<file path="src/rtl/memory_access_stage.sv">
// Memory access pipeline stage: load/store over a req/gnt/rvalid data bus with a registered write-back triple.
// Optional build macro MISALIGN_TRAP_EN turns misaligned H/W accesses into faults instead of forcing alignment.
module memory_access_stage #(
  parameter int unsigned ADDR_W         = 32,
  parameter int unsigned DATA_W         = 32,
  parameter int unsigned TIMEOUT_CYCLES = 255
) (
  input  logic              clk_i,
  input  logic              reset_i,
  input  logic              ex_valid_i,
  output logic              ex_ready_o,
  input  logic [DATA_W-1:0] alu_y_i,
  input  logic [DATA_W-1:0] rrd2_i,
  input  logic [4:0]        rd_i,
  input  logic              reg_write_i,
  input  logic              mem_read_i,
  input  logic              mem_write_i,
  input  logic [2:0]        funct3_i,
  output logic              dbus_req_o,
  output logic              dbus_we_o,
  output logic [ADDR_W-1:0] dbus_addr_o,
  output logic [DATA_W-1:0] dbus_wdata_o,
  output logic [DATA_W/8-1:0] dbus_be_o,
  input  logic              dbus_gnt_i,
  input  logic              dbus_rvalid_i,
  input  logic [DATA_W-1:0] dbus_rdata_i,
  output logic              wb_valid_o,
  output logic              wb_regwe_o,
  output logic [4:0]        wb_regwa_o,
  output logic [DATA_W-1:0] wb_regwd_o,
  output logic              mem_fault_o
);

  localparam int unsigned BE_W  = DATA_W / 8;
  localparam int unsigned CNT_W = $clog2(TIMEOUT_CYCLES + 1);
  localparam logic [CNT_W-1:0] CNT_MAX  = CNT_W'(TIMEOUT_CYCLES);
  localparam logic [CNT_W-1:0] CNT_LAST = CNT_W'(TIMEOUT_CYCLES - 1);

  typedef enum logic [1:0] {IDLE, REQ, RESP, WB} state_e;

  state_e            state_q;
  logic [CNT_W-1:0]  cnt_q;
  logic [1:0]        off_q;
  logic [2:0]        f3_q;
  logic              regwe_q;
  logic              trap_q;
  logic              ex_ready_q, dbus_req_q, dbus_we_q;
  logic [ADDR_W-1:0] dbus_addr_q;
  logic [DATA_W-1:0] dbus_wdata_q;
  logic [BE_W-1:0]   dbus_be_q;
  logic              wb_valid_q, wb_regwe_q, mem_fault_q;
  logic [4:0]        wb_regwa_q;
  logic [DATA_W-1:0] wb_regwd_q;

  logic              is_mem_c, trap_c;
  logic [1:0]        off_c;
  logic [DATA_W-1:0] wdata_c, shifted_c, load_c;
  logic [BE_W-1:0]   be_c;

  assign is_mem_c = mem_read_i | mem_write_i;

  // Store lane steering; the byte offset ignores address bits below the access size.
  always_comb begin
    off_c   = alu_y_i[1:0];
    wdata_c = rrd2_i;
    be_c    = '1;
    case (funct3_i[1:0])
      2'b00: begin
        wdata_c = {BE_W{rrd2_i[7:0]}};
        be_c    = BE_W'(1) << alu_y_i[1:0];
      end
      2'b01: begin
        off_c   = {alu_y_i[1], 1'b0};
        wdata_c = {(BE_W/2){rrd2_i[15:0]}};
        be_c    = BE_W'(3) << {alu_y_i[1], 1'b0};
      end
      default: off_c = 2'b00;
    endcase
  end

`ifdef MISALIGN_TRAP_EN
  always_comb begin
    case (funct3_i[1:0])
      2'b00:   trap_c = 1'b0;
      2'b01:   trap_c = is_mem_c & alu_y_i[0];
      default: trap_c = is_mem_c & (|alu_y_i[1:0]);
    endcase
  end
`else
  assign trap_c = 1'b0;
`endif

  // Load extraction from the captured lane offset and access type.
  always_comb begin
    shifted_c = dbus_rdata_i >> {off_q, 3'b000};
    case (f3_q[1:0])
      2'b00:   load_c = f3_q[2] ? DATA_W'(shifted_c[7:0])
                                : {{(DATA_W-8){shifted_c[7]}}, shifted_c[7:0]};
      2'b01:   load_c = f3_q[2] ? DATA_W'(shifted_c[15:0])
                                : {{(DATA_W-16){shifted_c[15]}}, shifted_c[15:0]};
      default: load_c = shifted_c;
    endcase
  end

  always_ff @(posedge clk_i or posedge reset_i) begin
    if (reset_i) begin
      state_q      <= IDLE;
      cnt_q        <= '0;
      off_q        <= '0;
      f3_q         <= '0;
      regwe_q      <= 1'b0;
      trap_q       <= 1'b0;
      ex_ready_q   <= 1'b1;
      dbus_req_q   <= 1'b0;
      dbus_we_q    <= 1'b0;
      dbus_addr_q  <= '0;
      dbus_wdata_q <= '0;
      dbus_be_q    <= '0;
      wb_valid_q   <= 1'b0;
      wb_regwe_q   <= 1'b0;
      wb_regwa_q   <= '0;
      wb_regwd_q   <= '0;
      mem_fault_q  <= 1'b0;
    end else begin
      wb_valid_q  <= 1'b0;
      mem_fault_q <= 1'b0;
      case (state_q)
        IDLE: begin
          if (ex_valid_i) begin
            ex_ready_q <= 1'b0;
            wb_regwa_q <= rd_i;
            f3_q       <= funct3_i;
            off_q      <= off_c;
            regwe_q    <= reg_write_i & (rd_i != 5'd0);
            trap_q     <= trap_c;
            if (trap_c) begin
              wb_regwe_q <= 1'b0;
              wb_regwd_q <= '0;
              state_q    <= WB;
            end else if (is_mem_c) begin
              dbus_req_q   <= 1'b1;
              dbus_we_q    <= mem_write_i;
              dbus_addr_q  <= ADDR_W'(alu_y_i) & ~ADDR_W'(3);
              dbus_wdata_q <= wdata_c;
              dbus_be_q    <= mem_write_i ? be_c : '0;
              cnt_q        <= '0;
              state_q      <= REQ;
            end else begin
              wb_regwe_q <= reg_write_i & (rd_i != 5'd0);
              wb_regwd_q <= alu_y_i;
              state_q    <= WB;
            end
          end
        end
        REQ: begin
          if (cnt_q != CNT_MAX) cnt_q <= cnt_q + CNT_W'(1);
          if (dbus_gnt_i) begin
            dbus_req_q <= 1'b0;
            if (dbus_we_q) begin
              wb_valid_q <= 1'b1;
              wb_regwe_q <= 1'b0;
              wb_regwd_q <= '0;
              state_q    <= WB;
            end else begin
              state_q <= RESP;
            end
          end else if (cnt_q >= CNT_LAST) begin
            dbus_req_q  <= 1'b0;
            wb_valid_q  <= 1'b1;
            mem_fault_q <= 1'b1;
            wb_regwe_q  <= 1'b0;
            wb_regwd_q  <= '0;
            state_q     <= WB;
          end
        end
        RESP: begin
          if (cnt_q != CNT_MAX) cnt_q <= cnt_q + CNT_W'(1);
          if (dbus_rvalid_i) begin
            wb_valid_q <= 1'b1;
            wb_regwe_q <= regwe_q;
            wb_regwd_q <= load_c;
            state_q    <= WB;
          end else if (cnt_q >= CNT_LAST) begin
            wb_valid_q  <= 1'b1;
            mem_fault_q <= 1'b1;
            wb_regwe_q  <= 1'b0;
            wb_regwd_q  <= '0;
            state_q     <= WB;
          end
        end
        WB: begin
          // Bus completions raise the pulse on entry; ALU results and traps raise it here.
          if (!wb_valid_q) begin
            wb_valid_q  <= 1'b1;
            mem_fault_q <= trap_q;
          end else begin
            ex_ready_q <= 1'b1;
            state_q    <= IDLE;
          end
        end
        default: state_q <= IDLE;
      endcase
    end
  end

  assign ex_ready_o   = ex_ready_q;
  assign dbus_req_o   = dbus_req_q;
  assign dbus_we_o    = dbus_we_q;
  assign dbus_addr_o  = dbus_addr_q;
  assign dbus_wdata_o = dbus_wdata_q;
  assign dbus_be_o    = dbus_be_q;
  assign wb_valid_o   = wb_valid_q;
  assign wb_regwe_o   = wb_regwe_q;
  assign wb_regwa_o   = wb_regwa_q;
  assign wb_regwd_o   = wb_regwd_q;
  assign mem_fault_o  = mem_fault_q;

endmodule
</file>
<file path="config.mk">
export PLATFORM = asap7
export DESIGN_NAME = memory_access_stage
export DESIGN_NICKNAME = d
export VERILOG_FILES = /design/src/rtl/memory_access_stage.sv
export SDC_FILE = /design/constraint.sdc
export NUM_CORES = 1
export LEC_CHECK = 0
export BUFFER_PORTS_ARGS = -buffer_cell BUFx2_ASAP7_75t_R
export CORE_MARGIN = 1.5
export CORE_UTILIZATION = 40
export CORNER = TC
export CTS_BUF_LIST = BUFx8_ASAP7_75t_R BUFx16f_ASAP7_75t_R
export DETAILED_ROUTE_END_ITERATION = 7
export PLACE_DENSITY = 0.62
export SETUP_SLACK_MARGIN = 2.0
export SLEW_MARGIN = 20
export SYNTH_ARGS = -nofsm -noshare
export SYNTH_HDL_FRONTEND = slang
export SYNTH_SLANG_ARGS = --single-unit
export TNS_END_PERCENT = 20
</file>
<file path="constraint.sdc">
# times in ps, capacitances in fF
create_clock -name clk_i -period 1190 [get_ports clk_i]
set_clock_uncertainty 10 [all_clocks]
set_input_delay 238 -clock clk_i [delete_from_list [all_inputs] [get_ports clk_i]]
set_output_delay 238 -clock clk_i [all_outputs]
set_load 3 [all_outputs]
</file>
After elaboration in Yosys (flattened, before gate mapping)
Cells that the tools add are included.

Register bits: 125. Bits of input ports: 112. Logic and storage cells: 102.

Add/subtract/negate cells: 1. Order comparisons: 1. Eq/ne operators: 13. Shift operators: 3. Mux-type cells: 50. Bitwise operators: 2. Reductions and logical operators: 16.

Operators with widths (count): $mux 32 (8); $pmux 32 s2 (2); $pmux 32 s3 (1); $shr 32x5->32 (1); $mux 8 (3); $mux 1 (20); $pmux 8 s2 (1); $mux 2 (6); $reduce_and 4->1 (3); $add 8x1->8 const B (1); $ge 8x8->1 const B (1); $ne 2x2->1 const B (4); $ne 8x8->1 const B (1); $pmux 2 s4 (1); $pmux 4 s2 (1); $eq 2x1->1 const B (3); $logic_not 2->1 (3); $ne 3x3->1 const B (2); $pmux 1 s2 (3); $pmux 1 s3 (2); $reduce_and 3->1 (2); $reduce_bool 2->1 (3); $reduce_bool 5->1 (1); $eq 2x2->1 const B (2); other kinds (10) (11).

Longest topological paths before layout
Gate-level depths: netlist of run 1.

Word-level depth: 5. Depth in mapped cells: 7. Gate-level depth less buffers: 5.

Worst setup path after synthesis of run 1
Ideal clock, no wire load.

Path type: in2reg. From: input port funct3_i[0]. To: register dbus_wdata_q[8], in the netlist dbus_wdata_o[8]. Library setup time: 25.8 ps. Arrival: 411.7 ps. Setup slack: 742.5 ps. Stages on the path: 7. Buffers on the path: 2. Cells stage by stage: BUFx2 -> NOR2x1 -> INVx2 -> BUFx2 -> NAND2x1 -> OA211x2 -> AOI21x1.

Word-level cells in the longest chain between the ends: 2. Elaborated cells on any way between the ends: 3. Classes of those cells: eq/ne: 1; mux: 1; reduce/logical: 1.

Ends and longest elaborated chain: from (decl) (line 18) `input logic [2:0] funct3_i,`; $eq 2x1->1 or $logic_not 2->1 (tied branches) (line 67) `case (funct3_i[1:0])`; $pmux 32 s2 * (line 67); to (signal assigned) (line 144) `dbus_wdata_q <= wdata_c;`; to (decl) (line 49) `logic [DATA_W-1:0] dbus_wdata_q;`.

Every way passes the cells marked *; elsewhere a longest branch is shown, timed or not. A chain may end at the register's enable or synchronous reset.

Final worst setup path of run 1
From: input port mem_write_i. To: register dbus_be_q[2], in the netlist dbus_be_o[2].

Word-level cells in the longest chain between the ends: 2. Elaborated cells on any way between the ends: 3. Classes of those cells: mux: 1; bitwise: 1; reduce/logical: 1.

Ends and longest elaborated chain: from (decl) (line 17) `input logic mem_write_i,`; $or 1x1->1 (line 60) `assign is_mem_c = mem_read_i | mem_write_i;`; $reduce_and 3->1 (no line); to (signal assigned) (line 145) `dbus_be_q <= mem_write_i ? be_c : '0;`; to (decl) (line 50) `logic [BE_W-1:0] dbus_be_q;`.

Parallel ways exist; a longest one is shown, timed or not.

==> out/results.tsv, run 1 <==
stage	metric	value	unit
worst_setup_path	cp_slowest_cell	NAND2x1	
route	wirelength	2907	µm
route	drt_iter0_drc	303	
power_and_ir_drop	pwr-share-comb	0.492	
clock_network	clk_pin_slew	14	ps
final_layout	finalNonFillerCells	1187	
floorplan	start_util	0.4096	
yosys	synth_commonest_cells	INVx1 (145), DFFASRHQNx1 (125), AO21x1 (66), OA21x2 (66), NAND2x1 (50)	
power_and_ir_drop	ir_worst_vdd	0.002303	V
final_layout	final_cell_area	129.8	µm²
global_routing	grt_pass1_vias	7403	
worst_setup_path	cp_data_required_time	1230	ps
placed_design	port_buffers	220	
yosys	netlist_top_cells_area	DFFASRHQNx1 (46%), OA21x2 (6.6%), INVx1 (6.2%)	
hold_path	min_path_cells	1	
floorplan	die_h	18.98	µm
global_routing	grt_max_degree	73	
worst_setup_path	ff2ff_path_depth	4	
yosys	synth_top_area_share	0.4637	
placed_design	placed_area	123.0	µm²
yosys	ys_seq_area_frac	0.4637	
floorplan	die_area	360.4	µm²
status	status	finished clean	
worst_setup_path	critPathCaptureType	register	
yosys	yosys.area.top_type	DFFASRHQNx1	
worst_setup_path	crit_family	buffers and inverters	
yosys	synthArstFlopShare	1.000	
global_routing	grt_pass1_wl	4316	µm
worst_setup_path	start_kind	input pin	
power_and_ir_drop	p_per_area	6026	nW/µm²
clock_network	h-tree-depth	4	
placed_design	dpl.cell_count	1153	
timing	rsz0062_at_grt	false	
floorplan	rows	58	
power_and_ir_drop	p_leak	90.78	nW
route	vias	8490	
clock_network	post-cts-setup-buffers	0	
yosys	ys_ff_latch	125	
final_layout	drive_gt1_frac	0.4006	
yosys	syn_inst	744	
hold_path	hold_class	register to register	
power_and_ir_drop	p_clk_frac	0.210	
final_layout	antenna_cells	0	
worst_setup_path	cp_num_cells	6	
route	vias_per_cell	7.152	
flow_run	drv_cap	0	
final_layout	nNetsFinal	1170	
final_layout	area_growth	27.07	%
power_and_ir_drop	p_seq_frac	0.299	
worst_setup_path	worst-setup-path-type	input pin to register	
placed_design	dp_hpwl	2128	µm
clock_network	cts_hold_buf	0	
clock_network	clk_root_buffer_cell	BUFx8	
final_layout	fill_cells	1402	
yosys	avgSynthCellArea	0.1374	µm²
floorplan	num_io_pins	223	
worst_setup_path	cpPeakStageDelay	123	ps
timing	fin_crit_sh	0.5094	
power_and_ir_drop	swShare	0.3865	
timing	fin_crit	606.2	ps
timing	fmax	1650	MHz
yosys	syn_area	102.2	µm²
timing	setup_viol_count_final	0	
worst_setup_path	crit_top_cell	BUFx3	
route	ant_nets	0	
clock_network	cts_buffer_depth	2	
timing	hold_violations	0	
route	first_pass_iters	4	
global_routing	grtUsageTotal	0.09504	
floorplan	core_area	249.5	µm²
clock_network	cts_tree	done	
worst_setup_path	crit_fanout	47	
timing	final_max_slew_viol_count	0	
yosys	ys.flop_type	DFFASRHQNx1	
final_layout	multi_input_area	43.68	µm²
yosys	synth.most_common_cell	INVx1	
global_routing	grt-ovfl-total	0	
worst_setup_path	arrival	646	ps
timing	slew_headroom	0.2706	
route	routedWlPerCell	2.449	µm
yosys	synthDistinctLibCells	34	
power_and_ir_drop	p_int	0.0004800	W
timing	tightest_slew	233.4	ps
clock_network	clkSinkCount	125	
clock_network	cts-resized-gates	0	
timing	fin_setup_tns	0	ps
power_and_ir_drop	power	0.0007825	W
power_and_ir_drop	power_switching	0.0003024	W
worst_setup_path	crit_chain	BUFx2, OR2x2, BUFx3, NAND2x1, BUFx3, AO32x1	
placed_design	gp_congestion	0.5457	
clock_network	clkLatencyLatePin	77	ps
final_layout	seq_area	47.39	µm²
route	drc	0	
floorplan	die_w	18.98	µm
clock_network	cts_buffers	17	
worst_setup_path	crit_buf_inv	3	
yosys	synth_warnings	1	
==> power groups by stage <==
stage	logic, W	clock network [W]	registers, W
2_1_floorplan	0.000311	0	0.000227
4_1_cts	0.000380	0.000165	0.000238
5_1_grt	0.000404	0.000170	0.000237
6_report	0.000385	0.000164	0.000234
3_3_place_gp	0.000378	0	0.000240
3_5_place_dp	0.000379	0	0.000240
==> worst register-to-register path, delay by kind of cell, from the launching register on <==
kind	cells	stage delay [ps]
simple gates	2	148
flops	1	103
compound gates	1	84
buf+inv	1	96
==> cell families after synthesis <==
kind of cell	count (synthesis)	synth area share
other	2	0.0008560
AND/OR/NAND/NOR	135	0.1196
buffers and inverters	205	0.1080
AO/OA/AOI/OAI	273	0.3016
flip-flops	125	0.4637
XOR/XNOR	4	0.006278
==> per-layer routing <==
layer,vias to the layer above,share of wire,track usage,wire length (µm)
M3,588,0.45,0.1735,1315
M4,153,0.10,0.03332,300
M7,-,0,0,0
M5,4,0.062,0.03925,180
M2,4690,0.38,0.2241,1110
M6,2,0,0,0
M1,3053,-,-,-
==> path summary, 6_finish.rpt <==
| check | from | end | slack [ps] |
|---|---|---|---|
| hold reg to reg | dbus_wdata_o[22] | dbus_wdata_o[22] | 47 |
| hold / removal | dbus_wdata_o[22] | dbus_wdata_o[22] | 47 |
| setup / recovery | mem_write_i | dbus_be_o[2] | 584 |
| setup reg to reg | state_q[1] | dbus_be_o[2] | 726 |
| max in group asynchronous | reset_i | ex_ready_o | 774 |
| min in group asynchronous | reset_i | dbus_addr_o[2] | 189 |
==> placed cells by master (no fill, tap or decap), types with 17 or more instances in the layout <==
master	instances
BUFx2	220
INVx1	145
DFFASRHQNx1	125
TIEHIx1	125
AO21x1	66
OA21x2	66
NAND2x1	50
OA211x2	41
AOI21x1	26
AO32x1	26
AND2x2	23
AO222x2	19
AND3x1	18
OR3x1	17
==> sequential cells by signal, indices dropped and copies added (netlist names) <==
name / count
mem_fault_o: 1
cnt_q: 8
f3_q: 3
wb_regwe_o: 1
wb_regwd_o: 32
off_q: 2
dbus_req_o: 1
wb_regwa_o: 5
ex_ready_o: 1
wb_valid_o: 1
dbus_wdata_o: 32
state_q: 2
dbus_addr_o: 30
dbus_we_o: 1
dbus_be_o: 4
regwe_q: 1
==> through the flow <==
step	setup WS, ps	utilization	hold slack, ps
after global routing	574.0	0.5205	48.73
after CTS	604.5	0.5193	48.02
final	583.8	0.5205	47.36
after floorplan	466.1	-	45.54
after global placement	533.0	0.4932	47.93
after detailed placement	529.4	0.4932	48.31
==> area by class of cell <==
class / count / share of cell area
sequential: 125 / 0.3649
multi-input combinational: 412 / 0.3364
timing repair buffer: 227 / 0.1291
inverter: 148 / 0.05053
tie: 127 / 0.04278
clock buffer: 17 / 0.04087
tap: 116 / 0.02605
clock inverter: 15 / 0.009320
No activity file was read; power rests on OpenSTA's default activity.
==> run 2, diff against run 1 <==
--- a/config.mk
+++ b/config.mk
@@ -5,13 +5,14 @@
 export SDC_FILE = /design/constraint.sdc
 export NUM_CORES = 1
 export LEC_CHECK = 0
+export ABC_AREA = 1
 export BUFFER_PORTS_ARGS = -buffer_cell BUFx2_ASAP7_75t_R
 export CORE_MARGIN = 1.5
 export CORE_UTILIZATION = 40
 export CORNER = TC
 export CTS_BUF_LIST = BUFx8_ASAP7_75t_R BUFx16f_ASAP7_75t_R
 export DETAILED_ROUTE_END_ITERATION = 7
-export PLACE_DENSITY = 0.62
+export PLACE_DENSITY = 0.61
 export SETUP_SLACK_MARGIN = 2.0
 export SLEW_MARGIN = 20
 export SYNTH_ARGS = -nofsm -noshare
==> constraint.sdc (replaced) <==
# times in ps, capacitances in fF
create_clock -name clk_i -period 570 [get_ports clk_i]
set_clock_uncertainty 10 [all_clocks]
set_input_delay 114 -clock clk_i [delete_from_list [all_inputs] [get_ports clk_i]]
set_output_delay 114 -clock clk_i [all_outputs]
set_load 3 [all_outputs]
==> out/results.tsv, run 2 <==
stage	metric	value	unit	change
status	status	finished clean		unchanged
clock_network	clk_root_buffer_cell	BUFx8		unchanged
clock_network	clkLatencyLatePin	82	ps	was 77 ps
global_routing	grt_pass1_vias	7590		was 7,403
yosys	synth.most_common_cell	INVx1		unchanged
route	drt_iter0_drc	182		was 303
final_layout	antenna_cells	0		unchanged
timing	setup_viol_count_final	0		unchanged
clock_network	clk_pin_slew	13	ps	was 14 ps
yosys	ys_seq_area_frac	0.4451		was 0.4637
final_layout	final_common_cell	BUFx2		unchanged
final_layout	fill_cells	1536		was 1,402
route	first_pass_iters	4		unchanged
worst_setup_path	cpPeakStageDelay	83	ps	was 123 ps
worst_setup_path	cp_data_required_time	616	ps	was 1230 ps
final_layout	drive_gt1_frac	0.2879		was 0.4006
floorplan	start_util	0.4111		was 0.4096
yosys	synthDistinctLibCells	32		was 34
worst_setup_path	arrival	503	ps	was 646 ps
worst_setup_path	crit_top_cell	BUFx24		was BUFx3
global_routing	grt-ovfl-total	0		unchanged
yosys	netlist_top_cells_area	DFFASRHQNx1 (45%), AO21x1 (10%), NOR2x1 (7.9%)		was DFFASRHQNx1 (46%), OA21x2 (6.6%), INVx1 (6.2%)
timing	rsz0062_at_grt	false		unchanged
clock_network	cts_buffer_depth	2		unchanged
power_and_ir_drop	p_clk_frac	0.195		was 0.210
placed_design	port_buffers	220		unchanged
floorplan	core_area	258.9	µm²	was 249.5 µm²
yosys	synth_warnings	1		unchanged
worst_setup_path	start_kind	register		was input pin
clock_network	cts_tree	done		unchanged
power_and_ir_drop	p_per_area	13310	nW/µm²	was 6026 nW/µm²
clock_network	clkSinkCount	125		unchanged
timing	timing.hold.ws	43.53	ps	was 47.36 ps
yosys	avgSynthCellArea	0.1297	µm²	was 0.1374 µm²
yosys	syn_inst	821		was 744
yosys	ys.flop_type	DFFASRHQNx1		unchanged
clock_network	cts-resized-gates	0		unchanged
final_layout	seq_area	47.39	µm²	unchanged
route	ant_nets	0		unchanged
clock_network	post-cts-setup-buffers	0		unchanged
route	wirelength	2762	µm	was 2907 µm
timing	tightest_slew	216.4	ps	was 233.4 ps
global_routing	grt_max_degree	116		was 73
final_layout	area_growth	28.37	%	was 27.07%
worst_setup_path	crit_fanout	63		was 47
power_and_ir_drop	p_seq_frac	0.285		was 0.299
yosys	yosys.area.top_type	DFFASRHQNx1		unchanged
global_routing	grtUsageTotal	0.08835		was 0.09504
clock_network	cts_buffers	17		unchanged
timing	fin_setup_tns	0	ps	unchanged
power_and_ir_drop	p_int	0.001040	W	was 0.0004800 W
power_and_ir_drop	p_leak	92.68	nW	was 90.78 nW
global_routing	grt_pass1_wl	4130	µm	was 4316 µm
final_layout	final_util	0.5277		was 0.5205
worst_setup_path	worst-setup-path-type	register to register		was input pin to register
power_and_ir_drop	power_switching	0.0007787	W	was 0.0003024 W
timing	hold_violations	0		unchanged
yosys	ys_ff_latch	125		unchanged
route	vias_per_cell	6.361		was 7.152
yosys	synth_commonest_cells	INVx1 (166), AO21x1 (127), DFFASRHQNx1 (125)		was INVx1 (145), DFFASRHQNx1 (125), AO21x1 (66), OA21x2 (66), NAND2x1 (50)
route	vias	8174		was 8,490
power_and_ir_drop	pwr-share-comb	0.520		was 0.492
final_layout	multi_input_area	48.20	µm²	was 43.68 µm²
timing	fin_crit_sh	0.8011		
placed_design	dp_hpwl	2135	µm	was 2128 µm
hold_path	hold_class	input pin to register		was register to register
yosys	synth_top_area_share	0.4451		was 0.4637
floorplan	die_area	373.0	µm²	was 360.4 µm²
route	drc	0		unchanged
clock_network	cts_hold_buf	0		unchanged
yosys	synthArstFlopShare	1.000		unchanged
worst_setup_path	crit_chain	AND2x2, NAND2x1, NOR2x2, BUFx6f, BUFx24, BUFx24, NOR2x1, AO21x1		was BUFx2, OR2x2, BUFx3, NAND2x1, BUFx3, AO32x1
final_layout	nNetsFinal	1266		was 1,170
floorplan	die_w	19.31	µm	was 18.98 µm
timing	slew_headroom	0.3236		was 0.2706
floorplan	die_h	19.31	µm	was 18.98 µm
placed_design	gp_congestion	0.5566		was 0.5457
power_and_ir_drop	ir_worst_vdd	0.005264	V	was 0.002303 V
final_layout	final_cell_mix	BUFx2 (220), INVx1 (165), AO21x1 (127)		was BUFx2 (220), INVx1 (145), DFFASRHQNx1 (125), TIEHIx1 (125)
worst_setup_path	crit_family	simple AND/OR/NAND/NOR gates		was buffers and inverters
timing	fmax	2190	MHz	
worst_setup_path	cp_slowest_cell	DFFASRHQNx1		was NAND2x1
timing	final_max_slew_viol_count	0		unchanged
power_and_ir_drop	swShare	0.4282		was 0.3865
flow_run	drv_cap	0		unchanged
floorplan	rows	59		was 58
worst_setup_path	critPathCaptureType	register		unchanged
floorplan	num_io_pins	223		unchanged
timing	fin_crit	456.6	ps	
yosys	syn_area	106.4	µm²	was 102.2 µm²
route	routedWlPerCell	2.149	µm	was 2.449 µm
worst_setup_path	crit_buf_inv	3		unchanged
clock_network	h-tree-depth	4		unchanged
[run 2: changes by cell type in the layout (fill, tap and decap cells not counted), moves of 10 or more]
cell     previous run  this run
AND2x2             23        12
AND3x1             18        29
AO21x1             66       127
AO222x2            19         0
AO32x1             26         1
AOI22x1             0        19
INVx1             145       165
NAND2x1            50        60
NAND2x2             2        17
NOR2x1             10        96
OA211x2            41         2
OA21x2             66        29
OAI21x1             6        26
[run 2: cell families after synthesis]
family          share of synthesized area
simple gates                       0.2131
other cells                     0.0008218
buf+inv                            0.1012
xor+xnor                         0.004520
flops                              0.4451
compound gates                     0.2352
[run 2: stage by stage]
step / area (µm²) / std cells / total power, W / worst slack [ps]
2_1_floorplan: 111.9 / 946 / 0.001274 / 207.2
3_3_place_gp: 128.8 / 1251 / 0.001461 / 133.7
3_5_place_dp: 128.8 / 1251 / 0.001467 / 128.8
4_1_cts: 135.8 / 1283 / 0.001825 / 140.3
5_1_grt: 136.6 / 1285 / 0.001891 / 100.5
6_report: 136.6 / 1285 / 0.001818 / 113.4
[run 2: path summary, 6_finish.rpt]
check                                   start         endpoint  slack (ps)  depth (start not counted)
worst min-delay path              funct3_i[2]          f3_q[2]          44                          2
worst max-delay path               state_q[1]  dbus_addr_o[13]         113                          8
min in group asynchronous             reset_i  dbus_addr_o[23]          47                          2
max in group asynchronous             reset_i   wb_regwd_o[15]         358                          3
worst max register to register     state_q[1]  dbus_addr_o[13]         113                          8
worst min register to register  wb_regwd_o[2]    wb_regwd_o[2]          47                          1
[run 2: cell type report]
type / count / share of cell area
clock inverter: 13 / 0.009496
sequential: 125 / 0.3468
inverter: 171 / 0.05570
clock buffer: 19 / 0.04140
tie: 127 / 0.04065
tap: 118 / 0.02518
timing repair buffer: 228 / 0.1280
multi-input combinational: 484 / 0.3528
[run 2: per-layer routing]
layer  global-route usage  wire [µm]  share of wire
M7                      0          0              0
M6                      0          0              0
M5                0.03837        201          0.073
M4                0.03433        279           0.10
M3                 0.1564       1162           0.42
M2                 0.2091       1120           0.41
[run 2: power groups by stage]
stage / Combinational (W) / Sequential, W / Clock [W]
after detailed placement: 0.000945 / 0.000522 / 0
after floorplan: 0.000771 / 0.000503 / 0
after CTS: 0.000948 / 0.000519 / 0.000358
after global routing: 0.000997 / 0.000527 / 0.000367
final: 0.000946 / 0.000518 / 0.000354
after global placement: 0.000940 / 0.000521 / 0
==> run 3, diff against run 2 <==
==> constraint.sdc (replaced) <==
# times in ps, capacitances in fF
create_clock -name clk_i -period 474 [get_ports clk_i]
set_clock_uncertainty 10 [all_clocks]
set_input_delay 94.8 -clock clk_i [delete_from_list [all_inputs] [get_ports clk_i]]
set_output_delay 94.8 -clock clk_i [all_outputs]
set_load 3 [all_outputs]
==> out/results.tsv, run 3 (synthesis results as in run 2) <==
stage	metric	value	unit	change
route	vias	8253		was 8,174
status	violations	slew limit		
clock_network	cts_buffers	17		unchanged
clock_network	clkSinkCount	125		unchanged
final_layout	nNetsFinal	1269		was 1,266
timing	fin_crit	412.4	ps	was 456.6 ps
worst_setup_path	ff2ff_path_depth	6		was 8
global_routing	grt_max_degree	116		unchanged
timing	slew_headroom	-0.05286		was 0.3236
clock_network	clkLatencyLatePin	81	ps	was 82 ps
hold_path	min_path_cells	3		was 2
placed_design	port_buffers	220		unchanged
floorplan	rows	59		unchanged
final_layout	antenna_cells	0		unchanged
clock_network	clk_root_buffer_cell	BUFx8		unchanged
global_routing	grt_pass1_vias	7507		was 7,590
worst_setup_path	cp_num_cells	6		was 8
floorplan	die_w	19.31	µm	unchanged
power_and_ir_drop	p_int	0.001241	W	was 0.001040 W
power_and_ir_drop	p_clk_frac	0.194		was 0.195
power_and_ir_drop	p_seq_frac	0.280		was 0.285
power_and_ir_drop	power	0.002189	W	was 0.001818 W
clock_network	post-cts-setup-buffers	0		unchanged
route	drt_iter0_drc	194		was 182
timing	timing.hold.ws	23.53	ps	was 43.53 ps
placed_design	gp_congestion	0.5486		was 0.5566
status	status	complete, but fails checks		was finished clean
clock_network	h-tree-depth	4		unchanged
worst_setup_path	cp_data_required_time	523	ps	was 616 ps
hold_path	hold_class	input pin to register		unchanged
worst_setup_path	cp_slowest_cell	DFFASRHQNx1		unchanged
timing	hold_violations	0		unchanged
worst_setup_path	cpPeakStageDelay	83	ps	about the same
worst_setup_path	arrival	462	ps	was 503 ps
placed_design	dp_hpwl	2139	µm	was 2135 µm
worst_setup_path	crit_chain	AND2x2, NAND2x1, NOR2x2, BUFx10, NOR2x1, AO21x1		was AND2x2, NAND2x1, NOR2x2, BUFx6f, BUFx24, BUFx24, NOR2x1, AO21x1
clock_network	cts_hold_buf	0		unchanged
route	drc	0		unchanged
global_routing	grtUsageTotal	0.08956		was 0.08835
timing	fmax	2425	MHz	was 2190 MHz
power_and_ir_drop	pwr-share-comb	0.526		was 0.520
timing	fin_setup_tns	0	ps	unchanged
worst_setup_path	critPathCaptureType	register		unchanged
worst_setup_path	crit_buf_inv	1		was 3
worst_setup_path	worst-setup-path-type	register to register		unchanged
route	first_pass_iters	3		was 4
power_and_ir_drop	power_switching	0.0009481	W	was 0.0007787 W
floorplan	die_area	373.0	µm²	unchanged
final_layout	area_growth	28.28	%	was 28.37%
route	vias_per_cell	6.408		was 6.361
flow_run	drv_cap	0		unchanged
floorplan	num_io_pins	223		unchanged
clock_network	cts-resized-gates	0		unchanged
power_and_ir_drop	ir_worst_vdd	0.005701	V	was 0.005264 V
final_layout	final_cell_mix	BUFx2 (220), INVx1 (165), AO21x1 (127)		unchanged
power_and_ir_drop	swShare	0.4331		was 0.4282
floorplan	die_h	19.31	µm	unchanged
route	wirelength	2782	µm	was 2762 µm
clock_network	cts_buffer_depth	2		unchanged
clock_network	clk_pin_slew	13	ps	about the same
timing	fin_crit_sh	0.8701		was 0.8011
final_layout	final_common_cell	BUFx2		unchanged
power_and_ir_drop	p_leak	91.40	nW	was 92.68 nW
worst_setup_path	crit_fanout	115		was 63
worst_setup_path	start_kind	register		unchanged
global_routing	grt_pass1_wl	4200	µm	was 4130 µm
final_layout	drive_gt1_frac	0.2897		was 0.2879
worst_setup_path	crit_family	simple AND/OR/NAND/NOR gates		unchanged
global_routing	grt-ovfl-total	0		unchanged
timing	tightest_slew	336.9	ps	was 216.4 ps
clock_network	cts_tree	done		unchanged
floorplan	core_area	258.9	µm²	unchanged
route	ant_nets	0		unchanged
route	routedWlPerCell	2.160	µm	was 2.149 µm
floorplan	start_util	0.4111		unchanged
timing	setup_viol_count_final	0		unchanged
timing	rsz0062_at_grt	false		unchanged
power_and_ir_drop	p_per_area	16030	nW/µm²	was 13,310 nW/µm²
timing	final_max_slew_viol_count	20		was 0
==> run 3: changes by cell type in the layout (fill, tap and decap cells not counted), moves of 2 or more <==
| cell | before | now |
|---|---|---|
| BUFx24 | 2 | 0 |
| BUFx3 | 5 | 8 |
| BUFx8 | 3 | 1 |
| INVx4 | 3 | 5 |
| INVx6 | 0 | 2 |
==> run 3: worst min-delay path: cells and delay by family <==
family	cells	cell delay (ps)
buffers and inverters	1	17
AOI/OAI and AO/OA	1	11
and+or+nand+nor	1	8
==> run 3: path summary, 6_finish.rpt <==
check                                  endpoint          start  slack [ps]
worst max-delay path            dbus_addr_o[13]     state_q[1]          62
worst min-delay path             wb_regwd_o[16]    alu_y_i[16]          24
worst max register to register  dbus_addr_o[13]     state_q[1]          62
worst min register to register    wb_regwd_o[1]  wb_regwd_o[1]          47
max in group asynchronous            ex_ready_o        reset_i         311
min in group asynchronous        wb_regwd_o[26]        reset_i          41
==> run 3: routing by layer <==
layer  vias up  wire length, µm  GRT usage
M2        4473             1089     0.2066
M7           -                0          0
M4         153              307    0.03739
M1        3143                -          -
M6           0                0          0
M3         484             1179     0.1581
M5           0              205    0.04270
==> run 3: power groups by stage <==
stage / combinational (W) / sequential [W] / clock, W
after detailed placement: 0.00115 / 0.000619 / 0
after global routing: 0.00121 / 0.000622 / 0.000440
after global placement: 0.00115 / 0.000619 / 0
after CTS: 0.00116 / 0.000615 / 0.000429
after floorplan: 0.000927 / 0.000605 / 0
final: 0.00115 / 0.000613 / 0.000424
==> run 3: cell type report <==
type | instances | area (µm²)
inverter | 171 | 7.611
multi-input combinational | 484 | 48.20
tie | 127 | 5.555
clock inverter | 15 | 1.823
sequential | 125 | 47.39
timing repair buffer | 231 | 17.23
clock buffer | 17 | 5.307
tap | 118 | 3.441
fill | 1513 | 122.4
==> run 3: metrics by stage <==
stage,util,setup slack [ps],cells,instance area (µm²)
final,0.5274,61.58,1288,136.6
after detailed placement,0.4999,84.39,1256,129.4
after floorplan,-,130.4,946,111.9
after CTS,0.5274,91.64,1288,136.6
after global routing,0.5274,70.60,1288,136.6
after global placement,0.4999,87.84,1256,129.4
